## src/rtl/ones_comp_seq_arbiter.sv

```systemverilog
// Two-requester round-robin front end to one shared external ripple-carry adder.
// Ones'-complement add/sub in two adder passes; build with OC_NEGZERO_FIX_EN to fold -0 into +0.
module ones_comp_seq_arbiter #(
  parameter int WIDTH = 4
) (
  input  logic             clk,
  input  logic             rst_n,
  input  logic             req0_valid,
  output logic             req0_ready,
  input  logic [WIDTH-1:0] req0_a,
  input  logic [WIDTH-1:0] req0_b,
  input  logic             req0_sub,
  input  logic             req1_valid,
  output logic             req1_ready,
  input  logic [WIDTH-1:0] req1_a,
  input  logic [WIDTH-1:0] req1_b,
  input  logic             req1_sub,
  output logic             resp_valid,
  input  logic             resp_ready,
  output logic [WIDTH-1:0] resp_result,
  output logic             resp_ovf,
  output logic             resp_id,
  output logic [WIDTH-1:0] adder_a,
  output logic [WIDTH-1:0] adder_b,
  output logic             adder_cin,
  input  logic [WIDTH-1:0] adder_sum,
  input  logic             adder_cout
);

  localparam int MSB = WIDTH - 1;

  typedef enum logic [1:0] {IDLE, PASS1, PASS2, DONE} state_t;

  state_t           state_reg, state_next;
  logic             rr_reg;
  logic [WIDTH-1:0] a_reg, b_eff_reg, sum1_reg, result_reg;
  logic             c1_reg, ovf_reg, id_reg;

  logic             grant_any, grant_id, sel_sub;
  logic [WIDTH-1:0] sel_a, sel_b, pass2_result;
  logic             pass2_ovf;

  // The rr pointer only breaks ties; a lone valid requester always wins.
  assign grant_any = req0_valid | req1_valid;
  assign grant_id  = (req0_valid & req1_valid) ? rr_reg : req1_valid;
  assign sel_a     = grant_id ? req1_a   : req0_a;
  assign sel_b     = grant_id ? req1_b   : req0_b;
  assign sel_sub   = grant_id ? req1_sub : req0_sub;

`ifdef OC_NEGZERO_FIX_EN
  assign pass2_result = (&adder_sum) ? '0 : adder_sum;
`else
  assign pass2_result = adder_sum;
`endif
  assign pass2_ovf = (a_reg[MSB] == b_eff_reg[MSB]) && (pass2_result[MSB] != a_reg[MSB]);

  always_ff @(posedge clk or negedge rst_n) begin
    if (!rst_n) begin
      state_reg <= IDLE;
    end else begin
      state_reg <= state_next;
    end
  end

  always_comb begin
    state_next = state_reg;
    case (state_reg)
      IDLE:    if (grant_any) state_next = PASS1;
      PASS1:   state_next = PASS2;
      PASS2:   state_next = DONE;
      DONE:    if (resp_ready) state_next = IDLE;
      default: state_next = IDLE;
    endcase
  end

  always_ff @(posedge clk or negedge rst_n) begin
    if (!rst_n) begin
      rr_reg     <= 1'b0;
      a_reg      <= '0;
      b_eff_reg  <= '0;
      id_reg     <= 1'b0;
      sum1_reg   <= '0;
      c1_reg     <= 1'b0;
      result_reg <= '0;
      ovf_reg    <= 1'b0;
    end else begin
      case (state_reg)
        IDLE: begin
          if (grant_any) begin
            a_reg     <= sel_a;
            b_eff_reg <= sel_sub ? ~sel_b : sel_b;
            id_reg    <= grant_id;
          end
        end
        PASS1: begin
          sum1_reg <= adder_sum;
          c1_reg   <= adder_cout;
        end
        PASS2: begin
          result_reg <= pass2_result;
          ovf_reg    <= pass2_ovf;
        end
        DONE: begin
          if (resp_ready) rr_reg <= ~id_reg;
        end
        default: ;
      endcase
    end
  end

  // Ready is qualified with rst_n so nothing is offered while reset is held.
  always_comb begin
    req0_ready  = 1'b0;
    req1_ready  = 1'b0;
    resp_valid  = 1'b0;
    resp_result = '0;
    resp_ovf    = 1'b0;
    resp_id     = 1'b0;
    adder_a     = '0;
    adder_b     = '0;
    adder_cin   = 1'b0;
    case (state_reg)
      IDLE: begin
        req0_ready = rst_n & grant_any & ~grant_id;
        req1_ready = rst_n & grant_any & grant_id;
      end
      PASS1: begin
        adder_a = a_reg;
        adder_b = b_eff_reg;
      end
      PASS2: begin
        adder_a   = sum1_reg;
        adder_cin = c1_reg;
      end
      DONE: begin
        resp_valid  = 1'b1;
        resp_result = result_reg;
        resp_ovf    = ovf_reg;
        resp_id     = id_reg;
      end
      default: ;
    endcase
  end

endmodule

```

## config.mk

```make
export PLATFORM = asap7
export DESIGN_NAME = ones_comp_seq_arbiter
export DESIGN_NICKNAME = d
export VERILOG_FILES = /design/src/rtl/ones_comp_seq_arbiter.sv
export SDC_FILE = /design/constraint.sdc
export NUM_CORES = 1
export LEC_CHECK = 0
export BUFFER_PORTS_ARGS = -buffer_cell BUFx2_ASAP7_75t_R
export CORE_UTILIZATION = 45
export CORNER = TC
export DETAILED_ROUTE_END_ITERATION = 6
export PLACE_DENSITY = 0.68
export RECOVER_POWER = 50
export SLEW_MARGIN = 20
export SYNTH_ARGS = -nofsm -noshare
export SYNTH_HDL_FRONTEND = slang
export SYNTH_SLANG_ARGS = --single-unit
```

## constraint.sdc

```tcl
# times in ps, capacitances in fF
create_clock -name clk -period 270 [get_ports clk]
set_input_delay 27 -clock clk [delete_from_list [all_inputs] [get_ports clk]]
set_output_delay 27 -clock clk [all_outputs]
set_load 10 [all_outputs]
```

==> results.py, run 1 <==
metrics = {
    "synth": {
        "synth_cells": 140,
        "synth_area_leaders": "DFFASRHQNx1 (41%), XOR2x2 (6.3%), AND3x1 (6.0%), AO21x1 (6.0%), AO31x2 (4.6%)",
        "yosysSeqAreaShare_pct": 40.9,
        "yosys_warnings": 1,
        "netlist.area_leader.share_pct": 40.9,
        "synth_top_cell_by_area": "DFFASRHQNx1",
        "synth-seq-cells": 22,
        "syn_area_um2": 20.4,
        "yosysUniqueCellTypes": 28,
        "synth.avg_cell_area_um2": 0.145,
    },
    "grt": {
        "grt_pass1_vias": 1535,
        "grt_max_degree": 23,
        "grt-ovfl-total": 0,
        "grt_pass1_wl_um": 694,
        "grt.total_usage_pct": 6.97,
    },
    "placement": {
        "port_buffers": 45,
        "gp_congestion": 0.496,
        "dp.cells": 257,
        "hpwlAfterDp_um": 348,
    },
    "drt": {
        "vias_per_cell": 5.80,
        "dr.pass1.iters": 3,
        "drtIter0Drc": 6,
        "ant_nets": 0,
        "wl_um": 421,
        "drcViolationCount": 0,
        "post_drt_wl_per_cell_um": 1.56,
        "vias": 1567,
    },
    "setup_path": {
        "path_max_fanout": 6,
        "r2r_start": "state_reg[1]",
        "cp_slowest_stage_delay_ps": 62,
        "slowest_stage": "DFFASRHQNx1",
        "path_delay_family": "compound AO/OA/AOI/OAI gates",
        "startpoint_type": "flop",
        "crit_buf_inv": 2,
        "r2r_slack_ps": 46,
        "worstPathCellList": "BUFx3, OA211x2, OA211x2, BUFx6f",
        "critPathCaptureType": "output port",
        "arrival_ps": 243,
        "critPathMostFrequentCell": "OA211x2",
        "crit_type": "reg -> out",
        "cp_data_required_time_ps": 243,
        "r2r_end": "b_eff_reg[0]",
        "worstRegToRegCells": 5,
    },
    "sta": {
        "hold_viol": 0,
        "slew_violations": 0,
        "worstMarginPinSlew_ps": 71.7,
        "relSlewSlack_pct": 77.6,
        "setup_viol": 0,
        "period_share_pct": 99.9,
        "rsz0062_at_grt": "true",
        "fin_skew_ps": 4.12,
        "finalCriticalPeriod_ps": 270,
        "fmax_ghz": 3.71,
    },
    "die": {
        "start_util_pct": 46.9,
        "core_um2": 43.4,
        "rows": 24,
        "pin_count": 46,
        "die_y_um": 8.73,
        "dieArea_um2": 76.2,
        "die_w_um": 8.73,
    },
    "cells_and_area": {
        "mostFrequentLayoutCell": "BUFx2",
        "fin_cells": 270,
        "area_growth_syn_to_layout_pct": 39.7,
        "multi_input_area_um2": 10.7,
        "final-seq-area_um2": 8.34,
        "fin_nets": 251,
        "drive_above_1_share_pct": 46.8,
        "n_antenna_cell": 0,
        "layout_common_cells": "BUFx2 (34), DFFASRHQNx1 (22), TIEHIx1 (22), INVx1 (17)",
        "fill_cells": 237,
        "fin_util_pct": 65.6,
    },
    "worst_hold_path": {
        "hold_depth": 3,
        "hold_end": "state_reg[0]",
        "min_path_type": "in -> reg",
        "min_from": "resp_ready",
    },
    "power_and_ir_drop": {
        "p_leak_nw": 21.4,
        "switching_power_mw": 0.337,
        "p_clk_share_pct": 7.1,
        "power.share.combinational_pct": 65.3,
        "seqPwrFrac_pct": 27.6,
        "swShare_pct": 45.6,
        "max-vdd-ir-drop_mv": 5.25,
        "p_int_mw": 0.401,
        "cellPowerDensity_nw_per_um2": 25900,
    },
    "clock_tree": {
        "cts_tree": "built",
        "root_buffer": "BUFx2",
        "clk_pin_slew_ps": 37,
        "clockBufferDepth": 2,
        "cts_buffers": 3,
        "clk_latency_ps": 48,
        "cts.sinks": 22,
        "htreeDepth": 1,
    },
    "status": {
        "outcome": "completed",
    },
    "flow_run": {
        "max_cap_viol_count": 0,
    },
}
==> cell type report <==
type | instances | share of cell area [%]
tap | 48 | 4.92
multi-input combinational | 94 | 37.8
inverter | 18 | 2.87
timing repair buffer | 62 | 20.3
clock buffer | 4 | 1.38
tie | 22 | 3.38
sequential | 22 | 29.3
==> through the flow <==
| step | hold WS [ps] | cell area, µm² | power (mW) | TNS (ps) | worst slack, ps |
|---|---|---|---|---|---|
| after CTS | 2.74 | 27.7 | 0.710 | -1.14 | -0.645 |
| after floorplan | 5.84 | 21.3 | 0.548 | 0 | 38.9 |
| final | 3.54 | 28.4 | 0.738 | 0 | 0.385 |
| after detailed placement | 46.8 | 26.1 | 0.624 | 0 | 22.6 |
| after global placement | 46.3 | 26.1 | 0.619 | 0 | 29.6 |
| after global routing | 1.93 | 28.4 | 0.760 | -18.5 | -6.33 |
==> power by group through the flow <==
stage | logic (mW) | clock network, mW | registers (mW)
finish | 0.482 | 0.0524 | 0.204
global route | 0.498 | 0.0551 | 0.206
CTS | 0.453 | 0.0534 | 0.203
detailed placement | 0.411 | 0 | 0.213
global placement | 0.407 | 0 | 0.212
floorplan | 0.346 | 0 | 0.202
==> cells in the mapped netlist <==
cell type and count:
XOR2x2 8, AND2x2 9, OA21x2 4, BUFx2 1, OAI22x1 4, AND3x1 14, NOR2x2 1, INVx3 1
BUFx3 1, BUFx6f 1, OAI21x1 2, DFFASRHQNx1 22, OR2x2 4, OA211x2 2, AO21x1 14, NOR2x1 9
OA31x2 4, AND4x1 2, AO31x2 4, NAND2x1 3, INVx1 17, TIEHIx1 1, AO32x1 1, OR3x1 5
BUFx4f 2, AOI21x1 2, AOI22x1 1, NAND3x1 1
==> layer usage <==
layer | vias up | track usage, % | wire length (µm)
M6 | 0 | 0 | 0
M3 | 92 | 13.2 | 198
M1 | 616 | - | -
M4 | 20 | 3.22 | 41
M7 | - | 0 | 0
M5 | 0 | 2.41 | 18
M2 | 839 | 15.4 | 163
==> worst reg2reg max path, stage by stage, from the launching register on <==
cell	delay, ps
DFFASRHQNx1	62
BUFx3	28
OA211x2	41
BUFx3	33
NOR2x1	19
AO31x2	27
==> timing repair <==
action | 4_1_cts | 5_1_grt
hold buffers | 2 | 0
resized for setup | 25 | 21
gates cloned | 0 | 0
pin swaps | 1 | 1
setup buffers | 5 | 2
endpoints found under the hold margin | 12 | 0
setup endpoints to repair | 17 | 16
==> how the worst max path moves through the flow <==
| stage | from | end | cells past startpoint |
|---|---|---|---|
| 2_1_floorplan | state_reg[0] | adder_a[0] | 4 |
| 3_3_place_gp | state_reg[1] | adder_a[0] | 4 |
| 3_5_place_dp | state_reg[1] | adder_a[1] | 4 |
| 4_1_cts | state_reg[0] | resp_id | 4 |
| 5_1_grt | state_reg[1] | req0_ready | 4 |
| 6_report | state_reg[1] | req0_ready | 4 |
==> cell families (layout without fill, tap and decap cells) <==
group,after synthesis,in the layout,share of synthesized area [%]
buffers and inverters,23,84,6.66
XOR/XNOR,8,8,6.30
AO/OA/AOI/OAI,38,38,24.5
other,1,22,0.215
flip-flops,22,22,40.9
AND/OR/NAND/NOR,48,48,21.4
Note: power is estimated with default switching activity, not from simulation.
==> run 2: changes to the inputs <==
Settings changed: PLACE_DENSITY 0.68 to 0.71.
Clock period 270 ps to 222 ps, I/O delays scaled along.
==> results.py, run 2 (synthesized netlist as in run 1, its figures left out) <==
metrics = {
    "status": {
        "outcome": "finished, violations left",
        "violations": "negative setup slack",
    },
    "cells_and_area": {
        "fin_cells": 283,
        "drive_above_1_share_pct": 52.8,
        "fin_nets": 264,
        "layout_common_cells": "BUFx2 (35), DFFASRHQNx1 (22), TIEHIx1 (22), BUFx3 (19), BUFx6f (17)",
        "mostFrequentLayoutCell": "BUFx2",
        "fill_cells": 209,
        "n_antenna_cell": 0,
        "area_growth_syn_to_layout_pct": 56.0,
    },
    "setup_path": {
        "critPathCaptureType": "output port",
        "arrival_ps": 243,
        "setup.worst_path.end": "req0_ready",
        "worstRegToRegCells": 5,
        "r2r_end": "b_eff_reg[3]",
        "crit_type": "reg -> out",
        "r2r_slack_ps": -10,
        "startpoint_type": "flop",
        "path_max_fanout": 4,
        "cp-startpoint": "state_reg[0]",
        "r2r_start": "state_reg[0]",
        "cp_data_required_time_ps": 200,
    },
    "die": {
        "pin_count": 46,
        "rows": 24,
        "dieArea_um2": 76.2,
        "start_util_pct": 46.9,
        "die_y_um": 8.73,
        "core_um2": 43.4,
        "die_w_um": 8.73,
    },
    "drt": {
        "drtIter0Drc": 21,
        "wl_m2_um": 158,
        "ant_nets": 0,
        "dr.pass1.iters": 2,
        "drcViolationCount": 0,
        "vias_per_cell": 5.59,
        "routed-wl-m4_um": 51,
        "post_drt_wl_per_cell_um": 1.55,
        "vias": 1581,
        "wl_um": 440,
        "wl_m3_um": 220,
        "top_layer": "M5",
    },
    "placement": {
        "port_buffers": 45,
        "gp_congestion": 0.489,
        "hpwlAfterDp_um": 334,
        "post-place-ws_ps": 2.10,
        "dp.cells": 262,
    },
    "clock_tree": {
        "clockBufferDepth": 2,
        "clk_pin_slew_ps": 37,
        "root_buffer": "BUFx2",
        "cts_tree": "built",
        "htreeDepth": 1,
        "clk_latency_ps": 48,
        "cts.sinks": 22,
        "cts_buffers": 3,
    },
    "grt": {
        "grt.total_usage_pct": 7.10,
        "grt_pass1_wl_um": 706,
        "grt-ovfl-total": 0,
        "grt_max_degree": 23,
        "grt_pass1_vias": 1605,
    },
    "power_and_ir_drop": {
        "seqPwrFrac_pct": 24.6,
        "power.share.combinational_pct": 69.3,
        "p_leak_nw": 27.9,
        "swShare_pct": 43.3,
        "total_power_mw": 1.04,
        "p_int_mw": 0.592,
        "max-vdd-ir-drop_mv": 6.67,
        "p_clk_share_pct": 6.1,
        "switching_power_mw": 0.452,
        "cellPowerDensity_nw_per_um2": 32800,
    },
    "sta": {
        "finalCriticalPeriod_ps": 266,
        "slew_violations": 0,
        "setup_tns_ps": -686,
        "fin_skew_ps": 4.43,
        "rsz0062_at_grt": "true",
        "worst_hold_slack_ps": 3.01,
        "fmax_ghz": 3.77,
        "relSlewSlack_pct": 70.3,
        "worstMarginPinSlew_ps": 95.0,
        "period_share_pct": 120,
        "setup_slack_ps": -43.6,
        "hold_viol": 0,
        "setup_viol": 26,
    },
    "worst_hold_path": {
        "min_path_type": "in -> reg",
    },
    "flow_run": {
        "max_cap_viol_count": 0,
    },
}
-- run 2: critical path, stage by stage (launching register included) --
cell and delay [ps]:
DFFASRHQNx1 82, OA211x2 49, OA211x2 39, BUFx6f 24
-- run 2: layer usage --
metal / GRT usage (%) / vias to the layer above
M7: 0 / -
M6: 0 / 0
M5: 1.52 / 0
M4: 3.43 / 15
M3: 14.3 / 97
M2: 15.3 / 827
M1: - / 642
-- run 2: worst min-delay path by stage --
stage / start / end / slack (ps) / cells after the start
2_1_floorplan: rst_n / a_reg[0] / 1 / 0
3_3_place_gp: resp_ready / state_reg[0] / 41 / 2
3_5_place_dp: resp_ready / state_reg[0] / 41 / 2
4_1_cts: adder_sum[2] / result_reg[2] / 2 / 3
5_1_grt: adder_sum[2] / result_reg[2] / 2 / 3
6_report: adder_sum[0] / result_reg[0] / 3 / 3
-- run 2: stage by stage --
stage / area [µm²] / util, %
after floorplan: 21.3 / -
after global placement: 26.7 / 61.5
after detailed placement: 26.7 / 61.5
after CTS: 30.6 / 70.6
after global routing: 31.8 / 73.2
final: 31.8 / 73.2
-- run 2: layout make-up --
| cell class | instances | area [µm²] | share of cell area [%] |
|---|---|---|---|
| well taps | 48 | 1.40 | 4.41 |
| tie cells | 22 | 0.962 | 3.03 |
| multi-input cells | 94 | 11.5 | 36.2 |
| flip-flops and latches | 22 | 8.34 | 26.3 |
| clock buffers | 4 | 0.394 | 1.24 |
| inverters | 18 | 0.860 | 2.71 |
| repair buffers | 75 | 8.31 | 26.2 |
-- run 2: power groups by stage --
stage	logic, mW	registers, mW	clock network [mW]
floorplan	0.421	0.247	0
global placement	0.518	0.255	0
detailed placement	0.522	0.256	0
CTS	0.671	0.256	0.0642
global route	0.745	0.261	0.0670
finish	0.723	0.257	0.0636
-- run 2: timing repair --
action,CTS,global route
pin swaps,11,5
endpoints found under the hold margin,24,0
cloned,1,0
endpoints found under the setup margin,18,27
hold buffers,4,0
setup buffers,8,5
resized for setup,72,13
==> run 3: changes to the inputs <==
Settings changed: CORE_ASPECT_RATIO set to 0.7, SKIP_CTS_REPAIR_TIMING set to 1.
==> results.py, run 3 (synthesized netlist as in run 1, its figures left out) <==
metrics = {
    "status": {
        "outcome": "finished, violations left",
        "violations": "negative setup slack",
    },
    "power_and_ir_drop": {
        "total_power_mw": 1.03,
        "max-vdd-ir-drop_mv": 9.46,
        "p_leak_nw": 27.8,
        "cellPowerDensity_nw_per_um2": 32600,
    },
    "placement": {
        "port_buffers": 45,
        "gp_congestion": 0.547,
        "dp.cells": 255,
        "hpwlAfterDp_um": 343,
    },
    "setup_path": {
        "cp-startpoint": "state_reg[1]",
        "r2r_end": "a_reg[2]",
        "arrival_ps": 244,
        "startpoint_type": "flop",
        "r2r_slack_ps": -6,
        "r2r_start": "state_reg[1]",
        "path_max_fanout": 4,
        "setup.worst_path.end": "req0_ready",
        "cp_data_required_time_ps": 200,
        "crit_type": "reg -> out",
        "worstRegToRegCells": 5,
        "critPathCaptureType": "output port",
    },
    "worst_hold_path": {
        "min_path_type": "in -> reg",
    },
    "sta": {
        "fmax_ghz": 3.76,
        "period_share_pct": 120,
        "worstMarginPinSlew_ps": 57.8,
        "setup_slack_ps": -43.9,
        "finalCriticalPeriod_ps": 266,
        "rsz0062_at_grt": "true",
        "setup_viol": 26,
        "setup_tns_ps": -610,
        "hold_viol": 0,
        "slew_violations": 0,
        "fin_skew_ps": 3.09,
        "relSlewSlack_pct": 82.0,
    },
    "drt": {
        "post_drt_wl_per_cell_um": 1.63,
        "ant_nets": 0,
        "vias_per_cell": 6.02,
        "wl_m3_um": 207,
        "vias": 1692,
        "dr.pass1.iters": 3,
        "wl_um": 457,
        "drtIter0Drc": 7,
        "wl_m2_um": 174,
        "routed-wl-m4_um": 50,
        "drcViolationCount": 0,
        "top_layer": "M5",
    },
    "die": {
        "dieArea_um2": 76.6,
        "die_w_um": 10.0,
        "die_y_um": 7.63,
        "start_util_pct": 47.2,
        "pin_count": 46,
        "core_um2": 43.2,
        "rows": 20,
    },
    "clock_tree": {
        "htreeDepth": 1,
        "clk_latency_ps": 48,
        "clk_pin_slew_ps": 38,
        "cts.sinks": 22,
        "cts_tree": "built",
        "clockBufferDepth": 2,
        "cts_buffers": 3,
        "root_buffer": "BUFx2",
    },
    "grt": {
        "grt.total_usage_pct": 6.67,
        "grt_max_degree": 16,
        "grt_pass1_wl_um": 657,
        "grt_pass1_vias": 1492,
        "grt-ovfl-total": 0,
    },
    "cells_and_area": {
        "fin_cells": 281,
        "area_growth_syn_to_layout_pct": 55.1,
        "layout_common_cells": "BUFx2 (39), DFFASRHQNx1 (22), TIEHIx1 (22), BUFx3 (21)",
        "mostFrequentLayoutCell": "BUFx2",
        "drive_above_1_share_pct": 52.3,
        "fin_nets": 270,
        "n_antenna_cell": 0,
    },
    "flow_run": {
        "max_cap_viol_count": 0,
    },
}
[run 3: cell type report]
type	instances	area (µm²)
flip-flops and latches	22	8.34
well taps	40	1.17
multi-input cells	95	11.4
fillers	211	11.6
clock inverters	1	0.0729
clock buffers	3	0.219
repair buffers	80	8.63
inverters	18	0.846
tie cells	22	0.962
[run 3: worst min-delay path by stage]
stage	from	to	slack, ps	depth (start not counted)
after floorplan	rst_n	a_reg[0]	1	0
after global placement	rst_n	rr_reg	30	1
after detailed placement	rst_n	rr_reg	31	1
after CTS	rst_n	result_reg[2]	-30	1
after global routing	req0_a[1]	a_reg[1]	1	3
final	adder_sum[0]	sum1_reg[0]	3	3
[run 3: stage by stage]
step                cell area [µm²]  utilization [%]  setup slack, ps  hold slack, ps
finish                         31.6             73.2            -43.9            2.68
global route                   31.6             73.2            -50.4            1.22
CTS                            26.8             62.2            -59.3           -29.9
detailed placement             26.6             61.5             1.31            30.6
global placement               26.6             61.5             4.58            30.4
floorplan                      21.3                -             1.22            1.04
[run 3: power breakdown]
part           internal, mW  switching [mW]
Combinational         0.360           0.361
Clock                0.0160          0.0377
Sequential            0.202          0.0527
[run 3: worst max-delay path, cell delays in order (launching register included)]
cell and delay, ps:
DFFASRHQNx1 80, OA211x2 51, OA211x2 39, BUFx6f 24
[run 3: layer usage]
layer | track usage, % | vias to the layer above
M4 | 3.42 | 29
M7 | 0 | -
M6 | 0 | 0
M1 | - | 655
M5 | 2.60 | 0
M2 | 15.3 | 904
M3 | 11.8 | 104
